[src/rtl/simon_pkg.sv]
// Shared types and LFSR helpers for the Simon game controller.
package simon_pkg;

  typedef enum logic [2:0] {
    ST_IDLE,
    ST_PAUSE,
    ST_SHOW_ON,
    ST_SHOW_OFF,
    ST_INPUT,
    ST_WIN,
    ST_LOSE
  } simon_state_t;

  typedef logic [1:0] color_t;

  localparam logic [7:0] LFSR_RESET = 8'h01;

  function automatic logic [7:0] lfsr_next(input logic [7:0] v);
    return {v[6:0], v[7] ^ v[5] ^ v[4] ^ v[3]};
  endfunction

endpackage

[src/rtl/simon_lfsr.sv]
// 8-bit Fibonacci LFSR with synchronous load and step; load has priority.
module simon_lfsr
  import simon_pkg::*;
(
  input  logic       clk,
  input  logic       rst,
  input  logic       load,
  input  logic [7:0] load_val,
  input  logic       step,
  output logic [7:0] q
);

  always_ff @(posedge clk) begin
    if (rst) begin
      q <= LFSR_RESET;
    end else if (load) begin
      q <= load_val;
    end else if (step) begin
      q <= lfsr_next(q);
    end
  end

endmodule

[src/rtl/simon_sequencer.sv]
// Simon game controller: LFSR-regenerated playback, player input check, win/lose.
// Optional press echo on the LED during INPUT is enabled by defining SIMON_ECHO_EN.
module simon_sequencer
  import simon_pkg::*;
#(
  parameter int unsigned MAX_LEN       = 16,
  parameter int unsigned SHOW_TICKS    = 8,
  parameter int unsigned GAP_TICKS     = 4,
  parameter int unsigned TIMEOUT_TICKS = 64
) (
  input  logic       clk,
  input  logic       rst,
  input  logic       tick,
  input  logic       start,
  input  logic [7:0] seed,
  input  logic       btn_valid,
  input  logic [1:0] btn_color,
  output logic       led_on,
  output logic [1:0] led_color,
  output logic [7:0] level,
  output logic       busy,
  output logic       win,
  output logic       lose
);

  localparam int unsigned CW = 16;

  simon_state_t state;
  logic [CW-1:0] cnt;
  logic [7:0]    idx;
  logic [7:0]    seed_r;
  logic [7:0]    seed_fix;
  logic [7:0]    lfsr_q;
  logic [7:0]    lfsr_val;
  logic [5:0]    lfsr_unused;
  color_t        cur_color;
  logic          lfsr_load, lfsr_step;
  logic          start_ok, pause_done, show_done, off_done, last_shown;
  logic          press_ok, press_last, at_max, timed_out;
`ifdef SIMON_ECHO_EN
  logic [CW-1:0] ecnt;
`endif

  assign {lfsr_unused, cur_color} = lfsr_q;

  assign seed_fix   = (seed == 8'h00) ? LFSR_RESET : seed;
  assign start_ok   = start && (state == ST_IDLE || state == ST_WIN || state == ST_LOSE);
  assign pause_done = (state == ST_PAUSE) && tick && (cnt == CW'(GAP_TICKS - 1));
  assign show_done  = (state == ST_SHOW_ON) && tick && (cnt == CW'(SHOW_TICKS - 1));
  assign off_done   = (state == ST_SHOW_OFF) && tick && (cnt == CW'(GAP_TICKS - 1));
  assign last_shown = off_done && (idx + 8'd1 == level);
  assign press_ok   = (state == ST_INPUT) && btn_valid && (btn_color == cur_color);
  assign press_last = press_ok && (idx + 8'd1 == level);
  assign at_max     = (level == 8'(MAX_LEN));
  assign timed_out  = (state == ST_INPUT) && !btn_valid && tick &&
                      (cnt == CW'(TIMEOUT_TICKS - 1));

  // The LFSR advances as SHOW_ON ends rather than as SHOW_OFF ends; it is not
  // observed in between, so the lit colour is simply lfsr[1:0] on SHOW_ON entry.
  assign lfsr_load = start_ok || last_shown || (press_last && !at_max);
  assign lfsr_step = show_done || (press_ok && !press_last);
  assign lfsr_val  = start_ok ? seed_fix : seed_r;

  simon_lfsr u_lfsr (
    .clk      (clk),
    .rst      (rst),
    .load     (lfsr_load),
    .load_val (lfsr_val),
    .step     (lfsr_step),
    .q        (lfsr_q)
  );

  always_ff @(posedge clk) begin
    if (rst) begin
      state     <= ST_IDLE;
      cnt       <= '0;
      idx       <= '0;
      level     <= '0;
      seed_r    <= LFSR_RESET;
      led_on    <= 1'b0;
      led_color <= '0;
      busy      <= 1'b0;
      win       <= 1'b0;
      lose      <= 1'b0;
`ifdef SIMON_ECHO_EN
      ecnt      <= '0;
`endif
    end else begin
      unique case (state)
        ST_IDLE, ST_WIN, ST_LOSE: begin
          if (start_ok) begin
            state  <= ST_PAUSE;
            seed_r <= seed_fix;
            level  <= 8'd1;
            idx    <= '0;
            cnt    <= '0;
            busy   <= 1'b1;
            win    <= 1'b0;
            lose   <= 1'b0;
          end
        end
        ST_PAUSE: begin
          if (pause_done) begin
            state     <= ST_SHOW_ON;
            cnt       <= '0;
            led_on    <= 1'b1;
            led_color <= cur_color;
          end else if (tick) begin
            cnt <= cnt + 1'b1;
          end
        end
        ST_SHOW_ON: begin
          if (show_done) begin
            state  <= ST_SHOW_OFF;
            cnt    <= '0;
            led_on <= 1'b0;
          end else if (tick) begin
            cnt <= cnt + 1'b1;
          end
        end
        ST_SHOW_OFF: begin
          if (off_done) begin
            cnt <= '0;
            if (last_shown) begin
              state <= ST_INPUT;
              idx   <= '0;
              busy  <= 1'b0;
            end else begin
              state     <= ST_SHOW_ON;
              idx       <= idx + 8'd1;
              led_on    <= 1'b1;
              led_color <= cur_color;
            end
          end else if (tick) begin
            cnt <= cnt + 1'b1;
          end
        end
        ST_INPUT: begin
          if (btn_valid) begin
            cnt <= '0;
            if (!press_ok) begin
              state  <= ST_LOSE;
              lose   <= 1'b1;
              led_on <= 1'b0;
            end else if (press_last) begin
              led_on <= 1'b0;
              if (at_max) begin
                state <= ST_WIN;
                win   <= 1'b1;
              end else begin
                state <= ST_PAUSE;
                level <= level + 8'd1;
                idx   <= '0;
                busy  <= 1'b1;
              end
            end else begin
              idx <= idx + 8'd1;
`ifdef SIMON_ECHO_EN
              led_on    <= 1'b1;
              led_color <= btn_color;
              ecnt      <= '0;
`endif
            end
          end else begin
            if (timed_out) begin
              state  <= ST_LOSE;
              lose   <= 1'b1;
              led_on <= 1'b0;
            end else if (tick) begin
              cnt <= cnt + 1'b1;
            end
`ifdef SIMON_ECHO_EN
            if (led_on && tick) begin
              if (ecnt == CW'(SHOW_TICKS - 1)) begin
                led_on <= 1'b0;
              end else begin
                ecnt <= ecnt + 1'b1;
              end
            end
`endif
          end
        end
        default: state <= ST_IDLE;
      endcase
    end
  end

endmodule

[config.mk]
export PLATFORM = asap7
export DESIGN_NAME = simon_sequencer
export DESIGN_NICKNAME = d
export VERILOG_FILES = /design/src/rtl/simon_pkg.sv /design/src/rtl/simon_lfsr.sv /design/src/rtl/simon_sequencer.sv
export SDC_FILE = /design/constraint.sdc
export NUM_CORES = 1
export LEC_CHECK = 0
export BUFFER_PORTS_ARGS = -buffer_cell BUFx2_ASAP7_75t_R
export CORE_ASPECT_RATIO = 1.75
export CORE_MARGIN = 1
export CORE_UTILIZATION = 55
export CORNER = WC
export CTS_BUF_LIST = BUFx4_ASAP7_75t_R BUFx8_ASAP7_75t_R BUFx16f_ASAP7_75t_R
export DETAILED_ROUTE_END_ITERATION = 10
export PLACE_DENSITY = 0.75
export REMOVE_ABC_BUFFERS = 1
export SETUP_SLACK_MARGIN = 50.0
export SYNTH_ARGS = -nofsm -noshare
export SYNTH_HDL_FRONTEND = slang
export SYNTH_SLANG_ARGS = --single-unit
[constraint.sdc]
# times in ps, capacitances in fF
create_clock -name clk -period 1480 [get_ports clk]
set_input_delay 148 -clock clk [delete_from_list [all_inputs] [get_ports clk]]
set_output_delay 148 -clock clk [all_outputs]
set_load 1 [all_outputs]
[asap7_excerpts/config.mk]
# Excerpt of asap7/config.mk
# A value set with ?= is a default, which the design's own settings replace.
export DONT_USE_CELLS          = *x1p*_ASAP7* *xp*_ASAP7*
export DONT_USE_CELLS          += SDF* ICG*
export MIN_ROUTING_LAYER       ?= M2
export MIN_CLK_ROUTING_LAYER   ?= M4
export MAX_ROUTING_LAYER       ?= M7
[asap7_excerpts/tech.lef]
# Excerpt of asap7/lef/asap7_tech_1x_201209.lef
LAYER M1
  TYPE ROUTING ;
  DIRECTION VERTICAL ;
  PITCH 0.036 ;
  WIDTH 0.018 ;
END M1
LAYER M2
  TYPE ROUTING ;
  DIRECTION HORIZONTAL ;
  WIDTH 0.018 ;
  PITCH 0.045 0.036 ;
END M2
LAYER M3
  TYPE ROUTING ;
  DIRECTION VERTICAL ;
  PITCH 0.036 ;
  WIDTH 0.018 ;
END M3
LAYER M4
  TYPE ROUTING ;
  DIRECTION HORIZONTAL ;
  PITCH 0.048 ;
  WIDTH 0.024 ;
END M4
LAYER M5
  TYPE ROUTING ;
  DIRECTION VERTICAL ;
  PITCH 0.048 ;
  WIDTH 0.024 ;
END M5
LAYER M6
  TYPE ROUTING ;
  DIRECTION HORIZONTAL ;
  PITCH 0.064 ;
  WIDTH 0.032 ;
END M6
LAYER M7
  TYPE ROUTING ;
  DIRECTION VERTICAL ;
  PITCH 0.064 ;
  WIDTH 0.032 ;
  TYPE ROUTING ;
  DIRECTION VERTICAL ;
END M7
# Excerpt of asap7/lef/asap7sc7p5t_28_R_1x_220121a.lef
SITE asap7sc7p5t
  CLASS CORE ;
  SIZE 0.054 BY 0.270 ;
END asap7sc7p5t
[asap7_excerpts/setRC.tcl]
# Excerpt of asap7/setRC.tcl
# kohm/um and fF/um, for estimates until the routed wires are extracted.
set_layer_rc -layer M2 -resistance 4.62311E-02 -capacitance 1.84542E-01
set_layer_rc -layer M3 -resistance 3.63251E-02 -capacitance 1.53955E-01
set_layer_rc -layer M4 -resistance 2.03083E-02 -capacitance 1.89434E-01
set_layer_rc -layer M5 -resistance 1.93005E-02 -capacitance 1.71593E-01
set_layer_rc -layer M6 -resistance 1.18619E-02 -capacitance 1.76146E-01
set_layer_rc -layer M7 -resistance 1.25311E-02 -capacitance 1.47030E-01
set_wire_rc -signal -resistance 3.23151E-02 -capacitance 1.73323E-01
set_wire_rc -clock -resistance 5.13971E-02 -capacitance 1.44549E-01
[asap7_excerpts/cells.lib]
/* An excerpt, not the whole library; the values are those that the flow read. It holds, for a
   selection of cell families, the type with the most total area after synthesis. Some cells of the
   worst setup path after layout are included. Some of that path's arcs have their delay table, in
   full. Of an arc's conditions, only those that set its delay on the path are kept. Units and
   nominal conditions, the same in each file, are given once. Everything else is left out. */
/* asap7/lib/NLDM/asap7sc7p5t_AO_RVT_SS_nldm_211120.lib.gz */
library (asap7sc7p5t_AO_RVT_SS_nldm_211120) {
  delay_model : table_lookup;
  capacitive_load_unit (1,ff);
  leakage_power_unit : "1pW";
  time_unit : "1ps";
  voltage_unit : "1V";
  nom_temperature : 100;
  nom_voltage : 0.63;
  operating_conditions (PVT_0P63V_100C) {
    process : 1;
    temperature : 100;
    voltage : 0.63;
  }
  lu_table_template (delay_template_7x7_x1) {
    variable_1 : input_net_transition;
    variable_2 : total_output_net_capacitance;
  }
  cell (AO22x2_ASAP7_75t_R) {
    area : 0.1458;
    pin (Y) {
      direction : output;
      function : "(A1 * A2) + (B1 * B2)";
      timing () {
        related_pin : "B2";
        timing_sense : positive_unate;
        timing_type : combinational;
        when : "(!A1 * A2 * B1)";
        cell_fall (delay_template_7x7_x1) {
          index_1 ("5, 10, 20, 40, 80, 160, 320");
          index_2 ("1.44, 2.88, 5.76, 11.52, 23.04, 46.08, 92.16");
          values ( \
            "38.35, 43.7419, 52.5448, 67.7928, 96.1789, 152.267, 263.914", \
            "39.719, 45.0536, 53.8265, 69.0453, 97.538, 153.57, 265.208", \
            "42.321, 47.6936, 56.4663, 71.6812, 100.197, 156.234, 267.874", \
            "48.5419, 53.9151, 62.5897, 77.8281, 106.344, 162.376, 274.014", \
            "59.2908, 64.8341, 73.7396, 88.9859, 117.497, 173.553, 285.179", \
            "73.9176, 79.797, 89.0778, 104.57, 133.528, 189.613, 301.149", \
            "93.2589, 99.6352, 109.542, 125.651, 154.736, 211.064, 323.12" \
          );
        }
      }
    }
    pin (A1) {
      direction : input;
      capacitance : 0.470834;
      rise_capacitance : 0.470834;
      fall_capacitance : 0.46931;
    }
    pin (A2) {
      direction : input;
      capacitance : 0.516788;
      rise_capacitance : 0.513191;
      fall_capacitance : 0.516788;
    }
    pin (B1) {
      direction : input;
      capacitance : 0.504317;
      rise_capacitance : 0.504317;
      fall_capacitance : 0.497997;
    }
    pin (B2) {
      direction : input;
      capacitance : 0.543511;
      rise_capacitance : 0.543511;
      fall_capacitance : 0.543232;
    }
  }
}
/* asap7/lib/NLDM/asap7sc7p5t_OA_RVT_SS_nldm_211120.lib.gz */
library (asap7sc7p5t_OA_RVT_SS_nldm_211120) {
  lu_table_template (delay_template_7x7_x1) {
    variable_1 : input_net_transition;
    variable_2 : total_output_net_capacitance;
  }
  cell (OA21x2_ASAP7_75t_R) {
    area : 0.10206;
    pin (Y) {
      direction : output;
      function : "(A1 * B) + (A2 * B)";
      timing () {
        related_pin : "A2";
        timing_sense : positive_unate;
        timing_type : combinational;
        cell_fall (delay_template_7x7_x1) {
          index_1 ("5, 10, 20, 40, 80, 160, 320");
          index_2 ("1.44, 2.88, 5.76, 11.52, 23.04, 46.08, 92.16");
          values ( \
            "36.3542, 41.6425, 50.3107, 65.4492, 93.8916, 149.887, 261.491", \
            "37.5115, 42.8057, 51.4947, 66.6282, 95.089, 151.069, 262.691", \
            "40.2472, 45.5464, 54.2292, 69.3836, 97.8438, 153.856, 265.462", \
            "46.4492, 51.7218, 60.1648, 75.3019, 103.77, 159.76, 271.35", \
            "56.8295, 62.3002, 71.2346, 86.4536, 114.849, 170.728, 282.341", \
            "70.5312, 76.339, 85.5369, 101.148, 129.934, 185.633, 297.183", \
            "88.6394, 95.0506, 104.884, 120.912, 149.792, 206.081, 318.103" \
          );
        }
      }
    }
    pin (A1) {
      direction : input;
      capacitance : 0.513005;
      rise_capacitance : 0.508331;
      fall_capacitance : 0.513005;
    }
    pin (A2) {
      direction : input;
      capacitance : 0.542924;
      rise_capacitance : 0.542924;
      fall_capacitance : 0.542145;
    }
    pin (B) {
      direction : input;
      capacitance : 0.531608;
      rise_capacitance : 0.531608;
      fall_capacitance : 0.525547;
    }
  }
}
/* asap7/lib/NLDM/asap7sc7p5t_SEQ_RVT_SS_nldm_220123.lib */
library (asap7sc7p5t_SEQ_RVT_SS_nldm_220123) {
  cell (DFFHQNx1_ASAP7_75t_R) {
    area : 0.2916;
    leakage_power () {
      value : 3148.24;
    }
    pin (QN) {
      direction : output;
      function : "IQN";
    }
    pin (CLK) {
      direction : input;
      capacitance : 0.446638;
      rise_capacitance : 0.446567;
      fall_capacitance : 0.446638;
    }
    pin (D) {
      direction : input;
      capacitance : 0.524726;
      rise_capacitance : 0.524726;
      fall_capacitance : 0.518657;
    }
    ff (IQN,IQNN) {
      clocked_on : "CLK";
      next_state : "!D";
    }
  }
}
/* asap7/lib/NLDM/asap7sc7p5t_SIMPLE_RVT_SS_nldm_211120.lib.gz */
library (asap7sc7p5t_SIMPLE_RVT_SS_nldm_211120) {
  lu_table_template (delay_template_7x7_x1) {
    variable_1 : input_net_transition;
    variable_2 : total_output_net_capacitance;
  }
  cell (AND2x2_ASAP7_75t_R) {
    area : 0.08748;
    leakage_power () {
      value : 2258.46;
    }
    pin (Y) {
      direction : output;
      function : "(A * B)";
    }
    pin (A) {
      direction : input;
      capacitance : 0.447496;
      rise_capacitance : 0.447496;
      fall_capacitance : 0.437154;
    }
    pin (B) {
      direction : input;
      capacitance : 0.490388;
      rise_capacitance : 0.489888;
      fall_capacitance : 0.490388;
    }
  }
  cell (NOR2x1_ASAP7_75t_R) {
    area : 0.08748;
    leakage_power () {
      value : 1352.53;
    }
    pin (Y) {
      direction : output;
      function : "(!A * !B)";
    }
    pin (A) {
      direction : input;
      capacitance : 0.940205;
      rise_capacitance : 0.913092;
      fall_capacitance : 0.940205;
    }
    pin (B) {
      direction : input;
      capacitance : 0.955654;
      rise_capacitance : 0.955654;
      fall_capacitance : 0.953931;
    }
  }
  cell (OR4x1_ASAP7_75t_R) {
    area : 0.10206;
    pin (Y) {
      direction : output;
      function : "(A) + (B) + (C) + (D)";
      timing () {
        related_pin : "A";
        timing_sense : positive_unate;
        timing_type : combinational;
        cell_fall (delay_template_7x7_x1) {
          index_1 ("5, 10, 20, 40, 80, 160, 320");
          index_2 ("0.72, 1.44, 2.88, 5.76, 11.52, 23.04, 46.08");
          values ( \
            "50.1902, 56.5222, 66.5801, 83.3008, 112.865, 169.198, 280.721", \
            "50.6596, 56.9817, 67.0799, 83.7848, 113.391, 169.679, 281.2", \
            "52.3696, 58.6737, 68.78, 85.5284, 115.071, 171.416, 282.938", \
            "57.2389, 63.5329, 73.6193, 90.342, 119.919, 176.262, 287.793", \
            "67.2633, 73.7112, 83.9587, 100.724, 130.36, 186.675, 298.191", \
            "81.4114, 87.9599, 98.5347, 115.88, 146.335, 202.887, 314.39", \
            "102.339, 109.308, 120.295, 138.114, 168.306, 225.757, 337.953" \
          );
        }
      }
    }
    pin (A) {
      direction : input;
      capacitance : 0.553988;
      rise_capacitance : 0.553988;
      fall_capacitance : 0.55117;
    }
    pin (B) {
      direction : input;
      capacitance : 0.50988;
      rise_capacitance : 0.503481;
      fall_capacitance : 0.50988;
    }
    pin (C) {
      direction : input;
      capacitance : 0.505853;
      rise_capacitance : 0.497947;
      fall_capacitance : 0.505853;
    }
    pin (D) {
      direction : input;
      capacitance : 0.524946;
      rise_capacitance : 0.515291;
      fall_capacitance : 0.524946;
    }
  }
  cell (XNOR2x2_ASAP7_75t_R) {
    area : 0.16038;
    leakage_power () {
      value : 3279.96;
    }
    pin (Y) {
      direction : output;
      function : "(A * B) + (!A * !B)";
    }
    pin (A) {
      direction : input;
      capacitance : 0.902191;
      rise_capacitance : 0.901377;
      fall_capacitance : 0.902191;
    }
    pin (B) {
      direction : input;
      capacitance : 0.858791;
      rise_capacitance : 0.858791;
      fall_capacitance : 0.773648;
    }
  }
}
**Use of the excerpt's cells after synthesis**

Cells by type:

| cell | number | total area (µm²) |
|---|---|---|
| DFFHQNx1 | 57 | 16.621 |
| AND2x2 | 32 | 2.799 |
| NOR2x1 | 28 | 2.449 |
| XNOR2x2 | 13 | 2.085 |
| OR4x1 | 14 | 1.429 |
| OA21x2 | 9 | 0.919 |
| AO22x2 | 1 | 0.146 |
| types not in the excerpt (36) | 277 | 28.533 |
| all cells | 431 | 54.981 |

**Slew, load and delay along the final worst setup path**

Extracted parasitics: loads include the wires, and delays are computed at the effective capacitance, not at the whole load.

- Path kind: reg-to-reg
- Clock arrival at the launching flip-flop: 89.0 ps

Arc by arc:

| cell | timing arc | transitions | input wire delay (ps) | input transition (ps) | fanout | load capacitance (fF) | cell delay (ps) |
|---|---|---|---|---|---|---|---|
| DFFHQNx1 | CLK to QN | rise to fall | 0.0 | 30.6 | 10 | 6.90 | 124.4 |
| OR5x1 | B to Y | fall to fall | 0.7 | 95.1 | 8 | 7.82 | 126.9 |
| OA21x2 | A2 to Y | fall to fall | 1.2 | 102.0 | 1 | 0.74 | 57.9 |
| OR4x1 | A to Y | fall to fall | 0.1 | 17.4 | 4 | 2.61 | 66.2 |
| OR5x2 | A to Y | fall to fall | 0.3 | 42.5 | 4 | 3.59 | 92.8 |
| AO22x2 | B2 to Y | fall to fall | 0.2 | 45.3 | 13 | 8.85 | 71.2 |
| OA211x2 | B to Y | fall to fall | 1.1 | 58.0 | 1 | 0.52 | 67.5 |
| AO221x2 | C to Y | fall to fall | 0.0 | 19.7 | 1 | 0.61 | 54.5 |

- Data arrival time: 754.0 ps
- Data required time: 1564.3 ps
- Slack: 810.3 ps

==> impl_summary.md <==
Status
The run finished with clean final reports.

Drt
For this run, the detailed router's first-pass iteration total came to 3. For this run, design rule violations remaining after detail routing come to 0. Dividing the detail-routed via count by the number of cells gives 7.122. The remaining antenna violation count is 0. The wire length reported by the detailed router is 1042 um.

After the first detailed-routing iteration, the DRC count stood at 89. Detailed routing inserted a total of 3,860 vias. Dividing the detail-routed wire length by the instance count gives 1.923 um.

Global routing
The wire length of the first global-routing pass is 1680 um. The total track usage is 9.110%. The maximum number of pins on one net before global-route repair is 19. The via count of the first global-routing pass was 3,713.

The total overflow left after global routing is 0.

Timing
The clock skew after layout is 6.341 ps. The minimum clock period is 669.7 ps. The top achievable clock speed is 1.493 GHz. The worst setup slack after layout is 810.3 ps.

Measured against its own limit, the worst slew margin works out to 40.15%. Dividing the final minimum period by the clock period gives 45.25%. At the pin with the least slew margin, the transition time is 191.5 ps. Setup violations remaining at the end of the flow were counted as 0. The count of endpoints failing hold in the final timing report came to 0. Setup total negative slack on the finished layout was measured at 0 ps. The number of slew-limit violations in the final report is 0. Setup repair after global routing left no endpoint under its margin.

Place
Port buffering added 28 buffers. The final HPWL from detailed placement is 805.6 um. The number of placed instances, taps included, is 527. The placed cell area is 57.34 sq um. The global placement routability congestion is 0.5362.

Before CTS, the worst setup slack after placement is 814.6 ps.

Finish
After the flow finishes, the layout carries non-filler instances totaling 542. In the final design database the tool counted 457 nets. For this run, the share of the core covered by cells in the final layout is 60.70%.

From synthesis to final layout, the design area changed by 7.399%. Leaving out fill and tap cells, the most frequent cell in the layout is DFFHQNx1. The count of fill cells added during filler insertion is 552. Cells with a size suffix above 1 make up 35.43% of the layout. In the layout the commonest cells are DFFHQNx1, INVx1, AND2x2. 0 antenna diodes ended up in the layout.

The final design area excluding fillers is 59.05 sq um.

Floorplanning
For this configuration, the core starts out at a cell density of 56.52%. The total area inside the core boundary comes to 97.28 sq um. 29 I/O pins were placed. The die covers 145.5 sq um. The die height is 15.23 um. Measured along the x axis, the die boundary spans 9.557 um.

After floorplanning, the core was divided into 48 placement rows.

Power
The power density over the cells is 2388 nW/um^2. The clock share of power is 20.2%. The switching fraction of total power is 35.82%. The share of power burned in registers is 37.0%. The share of power burned in combinational logic is 42.8%. The leakage component of the power is 733.2 nW. The internal portion of the total power is 0.08976 mW. The worst voltage drop across the vdd grid is 789.9 uV. The total net switching power is 0.05051 mW.

CTS
TritonCTS created 9 clock buffers. The post-cts resize count is 0. The clock reaches the later pin of the worst-skew pair after 90 ps. The number of post-CTS setup repair buffers is 0.

The tree built by TritonCTS fans out to 57 sinks. Clock-pin slew was measured on the worst setup and hold paths at 31 ps. The clock tree from TritonCTS is built. The deepest level of the CTS H-tree is 3.

The longest clock path from root to sink contains 2 buffers. The count of hold-fix buffers inserted at cts is 0. The clock root buffer master is BUFx4.

Setup path
The highest fanout seen on the critical path is 13. The origin of the critical flop-to-flop path is idx[1]$_SDFFE_PP0P_. Counting cells, the worst reg-to-reg path comes to 7. In this run the register-to-register setup slack is 810 ps. STA puts the critical path data required time at 1564 ps. At the worst endpoint, the arrival time is 754 ps.

The worst reg2reg path endpoint is idx[7]$_SDFFE_PP0P_. The kind of capture point of the worst setup path is a flop. The critical path is of the reg2reg type. The worst setup path is launched from a flop.

Worst hold path
The cell count of the worst hold path is 1. The worst hold path terminates at led_on$_SDFFE_PP0P_. The type of the worst min-delay path is reg2reg. The hold path startpoint is led_on$_SDFFE_PP0P_.

Job
The number of max-capacitance violations reported is 0.

Yosys
The gate count of the mapped netlist is 431. Synthesis inferred 57 register bits. In the synthesized netlist the async set-or-reset flop fraction comes to 0%. Among all flip-flop cells after synthesis, the most frequent one is DFFHQNx1. The netlist uses 43 different library cells. For this run, the number of Yosys warnings is 1. The share of synthesized area occupied by flip-flops and latches is 30.23%. In this run the mean area of a mapped cell was 0.1276 sq um.

The post-synthesis cell area is 54.98 sq um.
worst max-delay path, cell delays in order, from the launching register on:
cell and delay (ps):
DFFHQNx1 124, OR5x1 127, OA21x2 58, OR4x1 66
OR5x2 93, AO22x2 71, OA211x2 68, AO221x2 54
stage by stage:
step	power [mW]	hold slack, ps
after floorplan	0.1045	81.78
after global placement	0.1132	91.18
after detailed placement	0.1136	91.22
after CTS	0.1413	92.68
after global routing	0.1457	97.52
final	0.1410	92.39
sequential cells by signal (all words and copies together) (netlist names):
signal     cells
cnt           16
idx            8
level          8
seed_r         8
u_lfsr.q       8
state          3
led_color      2
busy           1
led_on         1
lose           1
win            1
cells by family after synthesis:
logic type / share of synthesized area, %
and+or+nand+nor: 31.29
AOI/OAI and AO/OA: 23.68
buffers and inverters: 7.823
DFF: 30.23
xor gates and xnor gates: 6.736
adders and majority gates: 0.2387
power by group through the flow:
stage               clock network, mW  logic [mW]  registers, mW
CTS                            0.0288      0.0602         0.0523
detailed placement                  0      0.0599         0.0537
finish                         0.0285      0.0603         0.0522
global route                   0.0300      0.0630         0.0527
global placement                    0      0.0595         0.0537
floorplan                           0      0.0519         0.0526
layout make-up:
class / count / area [sq um] / area share [%]
Multi-Input combinational cell: 305 / 34.06 / 57.68
Tap cell: 96 / 2.799 / 4.741
Clock inverter: 4 / 0.2916 / 0.4938
Timing Repair Buffer: 29 / 2.114 / 3.580
Sequential cell: 57 / 16.62 / 28.15
Clock buffer: 11 / 1.414 / 2.395
Inverter: 40 / 1.750 / 2.963
worst max-delay path by stage:
stage,slack [ps],endpoint,cells after the start,from
floorplan,851,idx[2]$_SDFFE_PP0P_,7,idx[1]$_SDFFE_PP0P_
global placement,820,level[4]$_SDFFE_PP0P_,8,btn_color[0]
detailed placement,815,level[4]$_SDFFE_PP0P_,8,btn_color[0]
CTS,815,idx[7]$_SDFFE_PP0P_,7,idx[1]$_SDFFE_PP0P_
global route,797,idx[7]$_SDFFE_PP0P_,7,idx[1]$_SDFFE_PP0P_
finish,810,idx[7]$_SDFFE_PP0P_,7,idx[1]$_SDFFE_PP0P_
synthesized netlist by cell type, drive strengths merged, types with 7 or more instances:
master / number / area (sq um)
AND2: 32 / 2.799
AND3: 25 / 2.187
AND4: 12 / 1.254
AO21: 18 / 1.575
AO22: 9 / 1.196
AOI21: 10 / 1.166
BUF: 29 / 2.552
DFFHQN: 57 / 16.62
INV: 40 / 1.750
NAND2: 20 / 1.750
NOR2: 28 / 2.449
OA21: 9 / 0.9185
OA211: 13 / 1.516
OA222: 7 / 1.225
OAI21: 16 / 1.866
OR2: 11 / 0.9623
OR3: 16 / 1.400
OR4: 15 / 1.545
XNOR2: 14 / 2.260
XOR2: 9 / 1.443
per-layer routing:
metal | up-vias | global-route usage [%] | wire (um)
M6 | 0 | 0 | 0
M4 | 36 | 2.270 | 58
M7 | - | 0 | 0
M3 | 167 | 21.28 | 599
M5 | 0 | 3.089 | 34
M2 | 2104 | 17.00 | 349
M1 | 1553 | - | -
No activity file was read; power rests on OpenSTA's default activity.
